### src/rtl/csr_spi_master.sv
// -----------------------------------------------------------------------------
// csr_spi_master
//
// SPI initiator for the caster CSR port. Turns single-register read/write
// requests into 16-bit mode-0 frames {rw, addr[6:0], data[7:0]}, MSB first.
// Every output is a flop; nothing on the SPI pins is combinational from an input.
//
// Parameters:
//   CLK_DIV  clk cycles per SCK half-period (>= 2)
//   CS_GAP   clk cycles of CS setup, CS hold and inter-frame gap (>= 1)
//
// Ports:
//   clk                      rising-edge clock
//   rst_n                    synchronous active-low reset
//   req_valid / req_ready    request handshake (accepted when both high)
//   req_write, req_addr,
//   req_wdata                request fields, captured at acceptance
//   rsp_valid                one-cycle completion pulse
//   rsp_rdata                last 8 MISO bits of the frame, held until next rsp
//   rsp_err                  readback mismatch, qualified by rsp_valid
//   busy                     inverse of req_ready
//   spi_cs, spi_sck,
//   spi_mosi, spi_miso       SPI pins (CS active low, SCK idles low)
//
// Optional feature macro: CSR_SPI_VERIFY_EN
//   When defined, every write is followed by an automatic readback frame to the
//   same address; rsp_valid fires only after the readback and rsp_err flags a
//   mismatch against the written data. When undefined, one frame per request
//   and rsp_err is tied low.
// -----------------------------------------------------------------------------
module csr_spi_master #(
    parameter int CLK_DIV = 4,
    parameter int CS_GAP  = 2
) (
    input  logic       clk,
    input  logic       rst_n,
    input  logic       req_valid,
    output logic       req_ready,
    input  logic       req_write,
    input  logic [6:0] req_addr,
    input  logic [7:0] req_wdata,
    output logic       rsp_valid,
    output logic [7:0] rsp_rdata,
    output logic       rsp_err,
    output logic       busy,
    output logic       spi_cs,
    output logic       spi_sck,
    output logic       spi_mosi,
    input  logic       spi_miso
);

    localparam int DIV_W = $clog2(CLK_DIV) + 1;
    localparam int GAP_W = $clog2(CS_GAP) + 1;
    localparam logic [DIV_W-1:0] DIV_LAST = DIV_W'(CLK_DIV - 1);
    localparam logic [GAP_W-1:0] GAP_LAST = GAP_W'(CS_GAP - 1);
    localparam logic [4:0]       BIT_LAST = 5'd15;

    typedef enum logic [2:0] {
        ST_IDLE  = 3'd0,
        ST_SETUP = 3'd1,
        ST_SHIFT = 3'd2,
        ST_HOLD  = 3'd3,
        ST_GAP   = 3'd4
    } state_t;

    state_t             state_r;
    state_t             state_nxt_s;
    logic [GAP_W-1:0]   gap_cnt_r;
    logic [DIV_W-1:0]   div_cnt_r;
    logic [4:0]         bit_cnt_r;
    logic               sck_r;          // also the low/high phase flag while shifting
    logic [14:0]        shift_out_r;    // bits still to send after the one on MOSI
    logic [7:0]         shift_in_r;
    logic               mosi_r;
    logic               cs_r;
    logic               req_ready_r;
    logic               busy_r;
    logic               rsp_valid_r;
    logic [7:0]         rsp_rdata_r;
    logic               rsp_err_r;

    logic               gap_last_s;
    logic               div_last_s;
    logic               bit_last_s;
    logic               accept_s;
    logic               bit_end_s;
    logic               rsp_fire_s;
    logic               chain_start_s;
    logic               chain_rd_s;
    logic               err_s;
    logic [14:0]        rdbk_frame_s;

`ifdef CSR_SPI_VERIFY_EN
    logic               wr_r;
    logic               rdbk_r;
    logic [6:0]         addr_r;
    logic [7:0]         wdata_r;

    // Captures the request so a readback frame can follow a write.
    always_ff @(posedge clk) begin
        if (!rst_n) begin
            wr_r    <= 1'b0;
            rdbk_r  <= 1'b0;
            addr_r  <= 7'd0;
            wdata_r <= 8'd0;
        end else if (accept_s) begin
            wr_r    <= req_write;
            rdbk_r  <= 1'b0;
            addr_r  <= req_addr;
            wdata_r <= req_wdata;
        end else if (chain_start_s) begin
            rdbk_r  <= 1'b1;
        end else begin
            rdbk_r  <= rdbk_r;
        end
    end

    // Readback control: chain after the write frame, compare on the readback.
    always_comb begin
        chain_rd_s   = wr_r && !rdbk_r;
        err_s        = rdbk_r && (shift_in_r != wdata_r);
        rdbk_frame_s = {addr_r, 8'h00};
    end
`else
    // Without readback every request is a single frame and never errors.
    always_comb begin
        chain_rd_s   = 1'b0;
        err_s        = 1'b0;
        rdbk_frame_s = 15'd0;
    end
`endif

    // Counter terminal counts and single-cycle event strobes.
    always_comb begin
        gap_last_s    = (gap_cnt_r == GAP_LAST);
        div_last_s    = (div_cnt_r == DIV_LAST);
        bit_last_s    = (bit_cnt_r == BIT_LAST);
        accept_s      = (state_r == ST_IDLE) && req_valid;
        bit_end_s     = (state_r == ST_SHIFT) && sck_r && div_last_s;
        rsp_fire_s    = (state_r == ST_HOLD) && gap_last_s && !chain_rd_s;
        chain_start_s = (state_r == ST_GAP) && gap_last_s && chain_rd_s;
    end

    // FSM state register.
    always_ff @(posedge clk) begin
        if (!rst_n) begin
            state_r <= ST_IDLE;
        end else begin
            state_r <= state_nxt_s;
        end
    end

    // FSM next-state logic.
    always_comb begin
        state_nxt_s = state_r;
        case (state_r)
            ST_IDLE: begin
                if (req_valid) state_nxt_s = ST_SETUP;
                else           state_nxt_s = ST_IDLE;
            end
            ST_SETUP: begin
                if (gap_last_s) state_nxt_s = ST_SHIFT;
                else            state_nxt_s = ST_SETUP;
            end
            ST_SHIFT: begin
                if (bit_end_s && bit_last_s) state_nxt_s = ST_HOLD;
                else                         state_nxt_s = ST_SHIFT;
            end
            ST_HOLD: begin
                if (gap_last_s) state_nxt_s = ST_GAP;
                else            state_nxt_s = ST_HOLD;
            end
            ST_GAP: begin
                if (gap_last_s && chain_rd_s) state_nxt_s = ST_SETUP;
                else if (gap_last_s)          state_nxt_s = ST_IDLE;
                else                          state_nxt_s = ST_GAP;
            end
            default: state_nxt_s = ST_IDLE;
        endcase
    end

    // Phase counters: CS setup/hold/gap timer and the SCK divider/bit counter.
    always_ff @(posedge clk) begin
        if (!rst_n) begin
            gap_cnt_r <= '0;
            div_cnt_r <= '0;
            bit_cnt_r <= 5'd0;
            sck_r     <= 1'b0;
        end else begin
            // Restart on every state change so the timer never wraps.
            if (state_nxt_s != state_r) begin
                gap_cnt_r <= '0;
            end else if ((state_r == ST_SETUP) || (state_r == ST_HOLD) || (state_r == ST_GAP)) begin
                gap_cnt_r <= gap_cnt_r + GAP_W'(1);
            end else begin
                gap_cnt_r <= '0;
            end

            if (state_r != ST_SHIFT) begin
                div_cnt_r <= '0;
                bit_cnt_r <= 5'd0;
                sck_r     <= 1'b0;
            end else if (div_last_s) begin
                div_cnt_r <= '0;
                sck_r     <= !sck_r;
                if (sck_r) bit_cnt_r <= bit_cnt_r + 5'd1;
                else       bit_cnt_r <= bit_cnt_r;
            end else begin
                div_cnt_r <= div_cnt_r + DIV_W'(1);
            end
        end
    end

    // Serial data: load the frame, advance MOSI at the start of each low phase,
    // sample MISO at the end of each high phase.
    always_ff @(posedge clk) begin
        if (!rst_n) begin
            mosi_r      <= 1'b0;
            shift_out_r <= 15'd0;
            shift_in_r  <= 8'd0;
        end else begin
            if (accept_s) begin
                mosi_r      <= req_write;
                shift_out_r <= {req_addr, (req_write ? req_wdata : 8'h00)};
            end else if (chain_start_s) begin
                mosi_r      <= 1'b0;
                shift_out_r <= rdbk_frame_s;
            end else if (bit_end_s && !bit_last_s) begin
                mosi_r      <= shift_out_r[14];
                shift_out_r <= {shift_out_r[13:0], 1'b0};
            end else if (rsp_fire_s) begin
                mosi_r      <= 1'b0;
            end else begin
                mosi_r      <= mosi_r;
            end

            if (bit_end_s) shift_in_r <= {shift_in_r[6:0], spi_miso};
            else           shift_in_r <= shift_in_r;
        end
    end

    // Registered status, chip select and response outputs.
    always_ff @(posedge clk) begin
        if (!rst_n) begin
            cs_r        <= 1'b1;
            req_ready_r <= 1'b1;
            busy_r      <= 1'b0;
            rsp_valid_r <= 1'b0;
            rsp_rdata_r <= 8'd0;
            rsp_err_r   <= 1'b0;
        end else begin
            cs_r        <= !((state_nxt_s == ST_SETUP) || (state_nxt_s == ST_SHIFT) ||
                             (state_nxt_s == ST_HOLD));
            req_ready_r <= (state_nxt_s == ST_IDLE);
            busy_r      <= (state_nxt_s != ST_IDLE);
            rsp_valid_r <= rsp_fire_s;
            if (rsp_fire_s) begin
                rsp_rdata_r <= shift_in_r;
                rsp_err_r   <= err_s;
            end else begin
                rsp_rdata_r <= rsp_rdata_r;
                rsp_err_r   <= rsp_err_r;
            end
        end
    end

    assign req_ready = req_ready_r;
    assign busy      = busy_r;
    assign rsp_valid = rsp_valid_r;
    assign rsp_rdata = rsp_rdata_r;
    assign rsp_err   = rsp_err_r;
    assign spi_cs    = cs_r;
    assign spi_sck   = sck_r;
    assign spi_mosi  = mosi_r;

endmodule

### config.mk
export PLATFORM = asap7
export DESIGN_NAME = csr_spi_master
export DESIGN_NICKNAME = d
export VERILOG_FILES = /design/src/rtl/csr_spi_master.sv
export SDC_FILE = /design/constraint.sdc
export NUM_CORES = 1
export LEC_CHECK = 0
export BUFFER_PORTS_ARGS = -buffer_cell BUFx2_ASAP7_75t_R
export CAP_MARGIN = 20
export CORE_AREA = 1 1 8.6 8.8
export CORNER = TC
export DETAILED_ROUTE_END_ITERATION = 10
export DIE_AREA = 0 0 9.6 9.8
export HOLD_SLACK_MARGIN = 12.0
export PLACE_DENSITY_LB_ADDON = 0.15
export SKIP_CTS_REPAIR_TIMING = 1
export SKIP_LAST_GASP = 1
export SLEW_MARGIN = 20
export SYNTH_ARGS = -nofsm -noshare
export SYNTH_HDL_FRONTEND = slang
export SYNTH_SLANG_ARGS = --single-unit
### constraint.sdc
# times in ps, capacitances in fF
create_clock -name clk -period 310 [get_ports clk]
set_clock_uncertainty 10 [all_clocks]
set_input_delay 31 -clock clk [delete_from_list [all_inputs] [get_ports clk]]
set_output_delay 31 -clock clk [all_outputs]
set_load 1 [all_outputs]
==> metrics.txt, run 1 <==
Max IR drop VDD approximately 2.8 mV; grt ovf 0; status completed; first-pass iteration count of the detailed router 4; largest net degree at the start of global routing 33; Clk Tree Root Cell BUFx2; hpwl dp 338 µm; WL/cell roughly 1.4 µm; global-route wire length before repair 829 µm; Synth Cell Area 31.7 µm²; Reg clk slew, reported paths 43 ps; starting DRC count in detailed routing 74; Placer Congestion 0.548; CP max stage cell DFFHQNx1; die height 9.80 µm; Crit. End Element flip-flop; Core Box Area 57.2 µm²; GRT Total Usage roughly 6.6%; Max-slew headroom 79.2%; via count 2120; final setup vio count 0; max incr delay on CP 65 ps; period utilization 92.1%; Syn Nets about 270; FF-to-FF path depth 6; row cnt 28; Cell Chain, Critical Path OR2x2 -> OR3x1 -> OA31x2 -> BUFx3 -> NAND2x1 -> OA211x2; Reg-to-Reg Start div_cnt_r[0]$_SDFF_PP0_; H-tree Lvls 2; vias in the first global route 1967; I/O Pins 35; synth warn 1; clock sinks 50; Hold Crit Endpoint gap_cnt_r[0]$_SDFF_PP0_; Initial Util 55.4%; Hold Worst Slack 17.8 ps; Die ar. 94.1 µm²; Seq/Total Area, Yosys 46.0%; number of remaining DRC errors 0; Hold Path Origin rst_n; Synth Area per Inst approximately 0.13 µm²; Mapped Cells around 250; R2R Setup Slk 24 ps; terminus of the critical flop-to-flop path shift_out_r[12]$_SDFFE_PN0P_; power per cell area between 9000 and 10000 nW/µm²; synth unique cells 23; final-report hold violation count 0; Die X around 9.6 µm; fmax roughly 3500 MHz; final net count 315; most frequent cells in the layout DFFHQNx1 (50), BUFx2 (50), INVx1 (37), OA211x2 (31), AO21x1 (22); # port buffers 33; RSZ-0062 raised after global routing no; Arrival @ worst endpoint 321 ps; CTS Buffer Depth 2; TNS Setup 0 ps; min-delay worst type in -> reg; Yosys reg bits 50; Via-to-Cell Ratio 6.04; CP Launch Type flip-flop; share of cells above drive strength 1 between 40 and 50%; P&R area growth vs syn 16.8%; Worst Path Required 345 ps; Detailed Route WL 489 µm; Routed Antenna Nets 0; WHS Path Cells 4; Crit Path Max Fanout 13; worst-skew pair later-pin latency between 50 and 60 ps; total CTS buffers 5; Leak 33.3 nW; CTS tree done; diodes inserted 0; Max-Cap Viols 0; Tmin final 286 ps; worst-margin pin slew about 66 ps; kind of critical path reg -> reg; max-slew violations 0
critical path: cells and delay by family, from the launching register on:
family          cells  cell delay [ps]
buf+inv             1               40
compound gates      2               72
simple gates        3               84
flops               1               65
Yosys cell counts:
cell,count,share of area [%]
BUFx2,10,2.3
OR2x2,9,2.5
AND2x2,11,3.0
XOR2x2,3,1.5
TIELOx1,1,0.14
AOI21x1,1,0.37
NOR2x1,12,3.3
INVx2,1,0.18
OR3x1,16,4.4
BUFx6f,1,0.46
DFFHQNx1,50,46
INVx1,37,5.1
OR4x1,1,0.32
AO32x1,2,0.74
AND4x2,1,0.37
OA31x2,1,0.69
BUFx3,3,0.83
NAND2x1,19,5.2
AO222x2,1,0.55
AO21x1,22,6.1
AND3x1,8,2.2
OA211x2,31,11
OAI21x1,6,2.2
worst max-delay path by stage:
stage                               from                      endpoint  slack [ps]  cells after the start
3_3_place_gp     div_cnt_r[0]$_SDFF_PP0_     bit_cnt_r[3]$_SDFFE_PP0P_          32                      6
4_1_cts        bit_cnt_r[1]$_SDFFE_PP0P_  shift_out_r[12]$_SDFFE_PN0P_          25                      6
5_1_grt        bit_cnt_r[1]$_SDFFE_PP0P_  shift_out_r[11]$_SDFFE_PN0P_          17                      6
3_5_place_dp     div_cnt_r[0]$_SDFF_PP0_  shift_out_r[11]$_SDFFE_PN0P_          29                      6
2_1_floorplan      state_r[1]$_SDFF_PN0_  shift_out_r[13]$_SDFFE_PN0P_          35                      6
6_report         div_cnt_r[0]$_SDFF_PP0_  shift_out_r[12]$_SDFFE_PN0P_          24                      6
flip-flops by register name, indices dropped and copies added (netlist names), 2 cells and up:
| name | count |
|---|---|
| bit_cnt_r | 5 |
| gap_cnt_r | 2 |
| shift_in_r | 8 |
| shift_out_r | 15 |
| state_r | 3 |
| rsp_rdata | 8 |
| div_cnt_r | 3 |
layer usage:
metal	GRT usage, %	up-vias	routed length, µm
M1	-	912	-
M2	16.0	1093	210
M3	11.6	90	219
M4	2.37	25	33
M5	2.81	0	25
M6	0	0	0
M7	0	-	0
kinds of logic (layout without fill, tap and decap cells):
family / after synthesis / after routing / share of synthesized area [%]
buffers and inverters: 52 / 100 / 8.88
other: 1 / 1 / 0.138
XOR/XNOR: 3 / 3 / 1.52
AO/OA/AOI/OAI: 64 / 64 / 22.0
AND/OR/NAND/NOR: 77 / 77 / 21.4
flip-flops: 50 / 50 / 46.0
power breakdown:
group	leakage (nW)	switching (mW)	internal, mW
clock network	0.554	0.0577	0.0238
registers	11.1	0.00420	0.199
logic	21.7	0.0218	0.0279
area by class of cell:
class	instances	area, µm²
fill	330	20.1
tie	1	0.0437
inverter	38	1.68
clock buffer	6	0.481
sequential	50	14.6
multi-input combinational	144	14.2
clock inverter	1	0.0729
timing repair buffer	55	4.27
tap	56	1.63
through the flow:
step,cells,setup WS [ps],power (mW),util (%),cell area [µm²]
after floorplan,247,35.5,0.250,-,31.7
after global placement,332,32.3,0.259,62.2,35.6
after detailed placement,332,28.9,0.259,62.2,35.6
after CTS,339,24.7,0.334,63.2,36.1
after global routing,351,17.3,0.344,64.7,37.0
final,351,24.4,0.334,64.7,37.0
Power figures use the tool's default switching activity.
==> run 2, diff against run 1 <==
- BUFFER_PORTS_ARGS: -buffer_cell BUFx2_ASAP7_75t_R -> -buffer_cell BUFx3_ASAP7_75t_R
- CORE_AREA: 1 1 8.6 8.8 -> 1 1 10.8 11
- DIE_AREA: 0 0 9.6 9.8 -> 0 0 11.8 12
==> metrics.txt, run 2 (synthesized netlist as in run 1, its figures left out) <==
Crit Path Max Fanout 13 (unchanged); P_sw 82.4 µW (-1.6%); Detailed Route WL 544 µm (+11%); I/O Pins 35 (unchanged); M3 wire length 230 µm (+5.0%); Worst Path Required 347 ps (about the same); Final WS setup 23.1 ps (-1.38 ps); max-slew violations 0 (unchanged); final net count 312 (-0.95%); sequential share of power 60.8% (about the same); Initial Util 33.3% (-22 points); Max-Cap Viols 0 (unchanged); Clk Tree Root Cell BUFx2; Core Box Area 95.0 µm² (+66%); worst-margin pin slew 77.9 ps (+11.5 ps); Routed Antenna Nets 0 (unchanged); clock network power share 23.5% (-0.9 points); CTS Buffer Depth 2 (unchanged); global-route wire length before repair 869 µm (+4.8%); RSZ-0062 raised after global routing no; period utilization 92.6% (+0.45 points); clock sinks 50 (unchanged); # port buffers 33 (unchanged); Fillers 498 (+51%); H-tree Lvls 2 (unchanged); total CTS buffers 5 (unchanged); Leak 34.3 nW (+3.0%); worst-skew pair later-pin latency 56 ps (about the same); most common cell after layout, fill and taps aside DFFHQNx1; Max-slew headroom 75.7% (-3.6 points); Final Power 334 µW (-0.15%); power per cell area 8860 nW/µm² (-1.9%); final setup vio count 0 (unchanged); Crit. End Element flip-flop; M4 WL 38 µm (+15%); grt ovf 0 (unchanged); vias in the first global route 1890 (-3.9%); WL/cell 1.50 µm (+7.6%); CP Launch Type flip-flop; P&R area growth vs syn 18.9%; Arrival @ worst endpoint 324 ps (+3 ps); most frequent cells in the layout DFFHQNx1 (50), INVx1 (37), BUFx3 (37), OA211x2 (31), AO21x1 (22); hpwl dp 368 µm (+8.8%); diodes inserted 0 (unchanged); TNS Setup 0 ps (unchanged); largest net degree at the start of global routing 37 (+12%); Tmin final 287 ps (+1.38 ps); M2 Wirelength 253 µm (+20%); Comb pwr share 15.6% (+0.7 points); share of cells above drive strength 1 39.9% (-0.82 points); Max IR drop VDD 2.32 mV (-16%); number of remaining DRC errors 0 (unchanged); via count 2102 (-0.85%); min-delay worst type in -> reg; Die ar. 142 µm² (+51%); first-pass iteration count of the detailed router 4 (unchanged); utilization after layout 39.7% (-25 points); Biggest register shift_out_r; fmax 3490 MHz (-0.48%); Reg clk slew, reported paths 44 ps (about the same); Pint 251 µW (+0.32%); die height 12 µm (+22%); Placer Congestion 0.493 (-10%); starting DRC count in detailed routing 60 (-19%); final-report hold violation count 0 (unchanged); CTS tree done; max layer used M5; status completed; Via-to-Cell Ratio 5.79 (-4.1%); GRT Total Usage 4.70% (-1.9 points); row cnt 36 (+29%); kind of critical path reg -> reg; Setup Slack @ Placement 28.2 ps (-0.758 ps); Die X 11.8 µm (+23%); max reg flops 15 (unchanged); sw frac 24.7% (-0.35 points)
[run 2: through the flow]
stage          std cells  instance area [µm²]  hold WS, ps
2_1_floorplan        247                 31.7         25.1
3_3_place_gp         345                 36.3         53.7
3_5_place_dp         345                 36.3         53.8
4_1_cts              351                 36.8        -4.98
5_1_grt              363                 37.7         18.7
6_report             363                 37.7         23.0
[run 2: final cells by class]
| cell class | instances | area (µm²) | share of cell area [%] |
|---|---|---|---|
| multi-input cells | 144 | 14.2 | 37.8 |
| tie cells | 1 | 0.0437 | 0.116 |
| inverters | 38 | 1.68 | 4.45 |
| flip-flops and latches | 50 | 14.6 | 38.7 |
| well taps | 72 | 2.10 | 5.57 |
| repair buffers | 52 | 4.55 | 12.1 |
| clock buffers | 6 | 0.481 | 1.28 |
[run 2: layer usage]
layer	vias up	global-route usage, %
M7	-	0
M4	23	1.95
M3	78	8.13
M1	905	-
M2	1096	11.5
M5	0	1.74
M6	0	0
[run 2: final timing paths]
path,from,endpoint,slack (ps),cells past startpoint
min,req_addr[0],shift_out_r[8]$_SDFFE_PN0P_,23,4
max,bit_cnt_r[3]$_SDFFE_PP0P_,shift_out_r[0]$_SDFFE_PN0P_,23,6
max reg2reg,bit_cnt_r[3]$_SDFFE_PP0P_,shift_out_r[0]$_SDFFE_PN0P_,23,6
min reg2reg,div_cnt_r[2]$_SDFF_PP0_,div_cnt_r[2]$_SDFF_PP0_,52,2
[run 2: power by group through the flow]
stage	sequential [mW]	clock, mW	combinational [mW]
final	0.203	0.0786	0.0522
after global routing	0.203	0.0859	0.0551
after CTS	0.203	0.0814	0.0500
after detailed placement	0.212	0	0.0497
after global placement	0.212	0	0.0497
after floorplan	0.211	0	0.0390
[run 2: worst max-delay path: stages (launching register included)]
cell	delay, ps
DFFHQNx1	73
OR4x1	45
NOR2x1	23
OA31x2	52
AO32x1	35
BUFx2	19
AND2x2	18
